### src/rtl/alu_result_stage.sv
// EX->WB result register with a two-entry skid buffer and valid/ready handshake.
// Define ALU_STAGE_FLAGS_EN to build Zero/Negative/Overflow flag capture; otherwise flags read 0.
module alu_result_stage #(
    parameter int DATA_W = 24,
    parameter int RD_W   = 4
) (
    input  logic              Clock,
    input  logic              Reset,
    input  logic              InValid,
    output logic              InReady,
    input  logic [DATA_W-1:0] Result,
    input  logic [2:0]        Selector,
    input  logic              AddOvf,
    input  logic              RegWrite,
    input  logic [RD_W-1:0]   Rd,
    output logic              OutValid,
    input  logic              OutReady,
    output logic [DATA_W-1:0] WBData,
    output logic [RD_W-1:0]   WBRd,
    output logic              WBWrite,
    output logic              Zero,
    output logic              Negative,
    output logic              Overflow
);

    typedef enum logic [1:0] {
        EMPTY = 2'd0,
        ONE   = 2'd1,
        FULL  = 2'd2
    } state_t;

    state_t state, next_state;

    logic              in_ready_q;
    logic              out_valid_q;
    logic              take_in;
    logic              take_out;
    logic              load_m;
    logic              load_s;
    logic              move_s;

    logic [DATA_W-1:0] m_data, s_data;
    logic [RD_W-1:0]   m_rd, s_rd;
    logic              m_wr, s_wr;

    assign take_in  = InValid && in_ready_q;
    assign take_out = out_valid_q && OutReady;

    always_ff @(posedge Clock or posedge Reset) begin
        if (Reset) begin
            state <= EMPTY;
        end else begin
            state <= next_state;
        end
    end

    always_comb begin
        next_state = state;
        load_m     = 1'b0;
        load_s     = 1'b0;
        move_s     = 1'b0;
        case (state)
            EMPTY: begin
                if (take_in) begin
                    load_m     = 1'b1;
                    next_state = ONE;
                end
            end
            ONE: begin
                if (take_in && take_out) begin
                    load_m = 1'b1;
                end else if (take_in) begin
                    load_s     = 1'b1;
                    next_state = FULL;
                end else if (take_out) begin
                    next_state = EMPTY;
                end
            end
            FULL: begin
                // take_in cannot fire here: in_ready_q is low whenever S holds data
                if (take_out) begin
                    move_s     = 1'b1;
                    next_state = ONE;
                end
            end
            default: next_state = EMPTY;
        endcase
    end

    // Handshake outputs come straight from flops so OutReady never reaches InReady combinationally
    always_ff @(posedge Clock or posedge Reset) begin
        if (Reset) begin
            in_ready_q  <= 1'b1;
            out_valid_q <= 1'b0;
        end else begin
            in_ready_q  <= (next_state != FULL);
            out_valid_q <= (next_state != EMPTY);
        end
    end

    always_ff @(posedge Clock or posedge Reset) begin
        if (Reset) begin
            m_data <= '0;
            m_rd   <= '0;
            m_wr   <= 1'b0;
        end else if (load_m) begin
            m_data <= Result;
            m_rd   <= Rd;
            m_wr   <= RegWrite;
        end else if (move_s) begin
            m_data <= s_data;
            m_rd   <= s_rd;
            m_wr   <= s_wr;
        end
    end

    always_ff @(posedge Clock or posedge Reset) begin
        if (Reset) begin
            s_data <= '0;
            s_rd   <= '0;
            s_wr   <= 1'b0;
        end else if (load_s) begin
            s_data <= Result;
            s_rd   <= Rd;
            s_wr   <= RegWrite;
        end
    end

`ifdef ALU_STAGE_FLAGS_EN
    logic in_zero, in_neg, in_ovf;
    logic m_zero, m_neg, m_ovf;
    logic s_zero, s_neg, s_ovf;

    // Overflow only means something for ADD; every other select, including 1xx, clears it
    assign in_zero = (Result == '0);
    assign in_neg  = Result[DATA_W-1];
    assign in_ovf  = (Selector == 3'b010) && AddOvf;

    always_ff @(posedge Clock or posedge Reset) begin
        if (Reset) begin
            m_zero <= 1'b0;
            m_neg  <= 1'b0;
            m_ovf  <= 1'b0;
        end else if (load_m) begin
            m_zero <= in_zero;
            m_neg  <= in_neg;
            m_ovf  <= in_ovf;
        end else if (move_s) begin
            m_zero <= s_zero;
            m_neg  <= s_neg;
            m_ovf  <= s_ovf;
        end
    end

    always_ff @(posedge Clock or posedge Reset) begin
        if (Reset) begin
            s_zero <= 1'b0;
            s_neg  <= 1'b0;
            s_ovf  <= 1'b0;
        end else if (load_s) begin
            s_zero <= in_zero;
            s_neg  <= in_neg;
            s_ovf  <= in_ovf;
        end
    end

    assign Zero     = m_zero;
    assign Negative = m_neg;
    assign Overflow = m_ovf;
`else
    logic unused_flag_inputs;
    assign unused_flag_inputs = ^{Selector, AddOvf};

    assign Zero     = 1'b0;
    assign Negative = 1'b0;
    assign Overflow = 1'b0;
`endif

    assign InReady  = in_ready_q;
    assign OutValid = out_valid_q;
    assign WBData   = m_data;
    assign WBRd     = m_rd;
    assign WBWrite  = m_wr;

endmodule

### config.mk
export PLATFORM = ihp-sg13g2
export DESIGN_NAME = alu_result_stage
export DESIGN_NICKNAME = d
export VERILOG_FILES = /design/src/rtl/alu_result_stage.sv
export SDC_FILE = /design/constraint.sdc
export NUM_CORES = 1
export LEC_CHECK = 0
export ABC_CLOCK_PERIOD_IN_PS = 3300
export BUFFER_PORTS_ARGS = -buffer_cell sg13g2_buf_2
export CORE_MARGIN = 22
export CORE_UTILIZATION = 40
export DETAILED_ROUTE_END_ITERATION = 8
export PLACE_DENSITY_LB_ADDON = 0.2
export SETUP_SLACK_MARGIN = 0.3
export SLEW_MARGIN = 10
export SYNTH_ARGS = -nofsm -noshare
export SYNTH_HDL_FRONTEND = slang
export SYNTH_SLANG_ARGS = --single-unit
### constraint.sdc
create_clock -name Clock -period 3.3 [get_ports Clock]
set_input_delay 0.165 -clock Clock [delete_from_list [all_inputs] [get_ports Clock]]
set_output_delay 0.165 -clock Clock [all_outputs]
set_load 0.005 [all_outputs]
==> metrics.log <==
INFO  metric cts_buffers = 17
INFO  metric cp_num_buf_inv = 2
INFO  metric crit_arrival = 1.58 ns
INFO  metric die_w = 156 µm
INFO  metric number_of_violations_of_the_max_capacitance_limit = 0
INFO  metric wl_per_cell = 30.4 µm
INFO  metric drt-initial-drc-count = 55
INFO  metric syn-mean-instance-area = 27.7 µm²
INFO  metric fillers = 673
INFO  metric fmax = 0.732 GHz
INFO  metric final.setup.tns = 0 ns
INFO  metric dominant_combinational_cell_family_by_area_after_synthesis = multiplexers
INFO  metric rsz_0062_raised_after_global_routing = false
INFO  metric seq_power_share = 0.552
INFO  metric synth.distinct_cells = 14
INFO  metric finalHoldViolCount = 0
INFO  metric final_max_slew_viol_count = 0
INFO  metric violations = fanout limit
INFO  metric cpPeakStageDelay = 0.27 ns
INFO  metric clock_sink_count = 62
INFO  metric hp-start = RegWrite
INFO  metric pin_count_of_the_biggest_net_entering_global_routing = 17
INFO  metric place_hpwl = 6.42 mm
INFO  metric clock_skew = 0.00238 ns
INFO  metric globalplace.congestion = 0.526
INFO  metric cellPowerDensity = 500 mW/mm²
INFO  metric finish.utilization = 0.496
INFO  metric critical_path.slowest_cell = sg13g2_buf_1
INFO  metric drc = 0
INFO  metric tightestPinTransition = 0.258 ns
INFO  metric effective_utilization_at_floorplan = 0.409
INFO  metric status = finished, violations left
INFO  metric internal-power = 2.44 mW
INFO  metric pwr-share-clk = 0.188
INFO  metric worst_ep_required_time = 3.51 ns
INFO  metric die_area = 0.0242 mm²
INFO  metric finalSetupViolCount = 0
INFO  metric irDropWorstVdd = 3.51 mV
INFO  metric cts_tree = built
INFO  metric synth_warnings = 1
INFO  metric rr_startpoint = state[1]$_DFF_PP0_
INFO  metric ys_seq_area_frac = 0.609
INFO  metric worst-setup-path-type = reg -> reg
INFO  metric element_type_at_the_critical_path_end = flip-flop
INFO  metric p_sw_frac = 0.194
INFO  metric fp.dieH = 156 µm
INFO  metric p_leak = 429 nW
INFO  metric timing.critical_path.cells = nand2b_2 -> nor2_2 -> buf_1 -> buf_1 -> mux2_1 -> mux2_1
INFO  metric route.layer.metal2.wl = 4.46 mm
INFO  metric fraction_of_layout_instances_using_a_drive_strength_above_1 = 0.307
INFO  metric clk-insertion-delay-late = 0.33 ns
INFO  metric design_power_total = 3.03 mW
INFO  metric io_buffer_count = 63
INFO  metric design.final.nets = 317
INFO  metric hp-class = in -> reg
INFO  metric drt_wl_total = 8.52 mm
INFO  metric via_count = 1,634
INFO  metric metal3_wirelength = 3.99 mm
INFO  metric post_synth_xor_area_fraction = 0
INFO  metric synthesis.area = 0.00499 mm²
INFO  metric relSlewSlack = 0.897
INFO  metric placement_rows = 29
INFO  metric combPwrFrac = 0.260
INFO  metric post-route-cell-area = 0.00606 mm²
INFO  metric overflow = 0
INFO  metric nWellTaps = 0
INFO  metric globalRouteTotalUtil = 0.0516
INFO  metric layout_min_cycle_time = 1.37 ns
INFO  metric yosys.area_share.simple = 0.0247
INFO  metric postPlaceCellArea = 0.00554 mm²
INFO  metric max_fanout_violation_count = 1
INFO  metric compound_gate_fraction_of_synth_area = 0.00545
INFO  metric core = 0.0122 mm²
INFO  metric drtPass1Iterations = 4
INFO  metric synthesis.instances = 180
INFO  metric p_r_area_growth_vs_syn = 21.4%
INFO  metric worst_setup_path_startpoint = state[1]$_DFF_PP0_
INFO  metric metal4_wirelength = 69 µm
INFO  metric final.hold.worst_slack = 0.0327 ns
INFO  metric detail_route.vias_per_cell = 5.84
INFO  metric grt_pass1_wl = 13.2 mm
INFO  metric number_of_antenna_violations_at_the_first_check_in_global_routing = 0
INFO  metric ctsLongestPathBuffers = 2
INFO  metric design.portCount = 71
INFO  metric antenna_cells = 0
INFO  metric timing.critical_path.from_type = flip-flop
INFO  metric synthMuxAreaShare = 0.320
INFO  metric cts.repair.resized = 0
INFO  metric route.antenna.remaining_nets = 0
INFO  metric worstPathMaxFanout = 8
INFO  metric cts.htree.levels = 4
INFO  metric ys_seq_elements = 62
INFO  metric via_count_of_the_first_global_routing_pass = 1,909
INFO  metric cts-root-buf = sg13g2_buf_4
INFO  metric worst_setup_hold_path_clk_slew = 0.03 ns
INFO  metric final_min_period_over_clock_period = 0.414
INFO  metric power_switching = 0.588 mW
INFO  metric cpLargestDelayFamily = buffers and inverters
-- cell usage after synthesis --
cell type	instances	share of area
sg13g2_mux2_1	88	0.32
sg13g2_dfrbpq_1	62	0.61
sg13g2_buf_4	5	0.015
sg13g2_buf_8	4	0.019
sg13g2_buf_1	3	0.0044
sg13g2_nand2b_1	3	0.0055
sg13g2_o21ai_1	3	0.0055
sg13g2_inv_1	2	0.0022
sg13g2_nand2_1	2	0.0029
sg13g2_nand2_2	2	0.0044
sg13g2_nand2b_2	2	0.0058
sg13g2_nor2_2	2	0.0044
sg13g2_and2_1	1	0.0018
sg13g2_tielo	1	0.0015
-- power by group through the flow --
stage,clock [mW],combinational (mW),sequential (mW)
after detailed placement,0,0.797,1.68
after CTS,0.583,0.800,1.68
after global routing,0.613,0.858,1.71
final,0.569,0.786,1.67
after floorplan,0,0.585,1.66
after global placement,0,0.786,1.68
-- sequential cells by signal (all words and copies together), names as in the netlist --
register and flops:
InReady 1, s_wr 1, WBData 24, WBWrite 1, s_data 24, OutValid 1
WBRd 4, state 2, s_rd 4
-- final cells by class --
| type | instances | area [µm²] | share of cell area |
|---|---|---|---|
| Clock buffer | 17 | 392 | 0.0647 |
| Clock inverter | 2 | 10.9 | 0.00180 |
| Inverter | 2 | 10.9 | 0.00180 |
| Multi-Input combinational cell | 103 | 1750 | 0.288 |
| Sequential cell | 62 | 3040 | 0.501 |
| Tie cell | 3 | 21.8 | 0.00359 |
| Timing Repair Buffer | 91 | 838 | 0.138 |
-- per-stage QoR --
stage               setup WS [ns]  std cells
detailed placement           1.92        254
floorplan                    1.84        182
global route                 1.84        280
global placement             1.92        254
CTS                          1.92        273
finish                       1.93        280
-- routing by layer --
layer / share of wire / vias up / global-route usage
Metal5: 0 / - / 0
Metal3: 0.47 / 9 / 0.0859
Metal4: 0.0081 / 0 / 0
Metal1: - / 887 / -
Metal2: 0.52 / 738 / 0.125
-- layout by cell type (no fill, tap or decap) --
cell type,count
sg13g2_nand2_2,2
sg13g2_inv_1,4
sg13g2_mux2_1,88
sg13g2_nand2b_2,2
sg13g2_o21ai_1,3
sg13g2_buf_8,16
sg13g2_and2_1,1
sg13g2_tielo,3
sg13g2_buf_4,1
sg13g2_nand2_1,2
sg13g2_buf_1,21
sg13g2_dfrbpq_1,62
sg13g2_nand2b_1,3
sg13g2_nor2_2,2
sg13g2_buf_2,63
sg13g2_dlygate4sd3_1,7
-- what timing repair did --
action | in CTS | in global routing
hold buffers | 0 | 7
hold endpoints to repair | 0 | 8
setup buffers | 0 | 0
-- worst paths after layout --
path,endpoint,slack [ns],cells after the start
min in group asynchronous,WBRd[2]$_DFFE_PP0P_,0.16,2
setup / recovery,WBData[3]$_DFFE_PP0P_,1.93,6
setup reg to reg,WBData[3]$_DFFE_PP0P_,1.93,6
hold / removal,s_wr$_DFFE_PP0P_,0.03,2
max in group asynchronous,s_data[6]$_DFFE_PP0P_,2.45,5
hold reg to reg,s_data[9]$_DFFE_PP0P_,0.32,1
-- cell families (layout without fill, tap and decap cells) --
| kind of cell | after synthesis | in the layout |
|---|---|---|
| AOI/OAI and AO/OA | 3 | 3 |
| buffers and inverters | 14 | 112 |
| DFF | 62 | 62 |
| muxes | 88 | 88 |
| other | 1 | 3 |
| and+or+nand+nor | 12 | 12 |
-- worst register-to-register path, stage delays in order, from the launching register on --
cell             delay, ns
sg13g2_dfrbpq_1       0.24
sg13g2_nand2b_2       0.10
sg13g2_nor2_2         0.11
sg13g2_buf_1          0.20
sg13g2_buf_1          0.27
sg13g2_mux2_1         0.22
sg13g2_mux2_1         0.11
(Power assumes the default switching activity.)
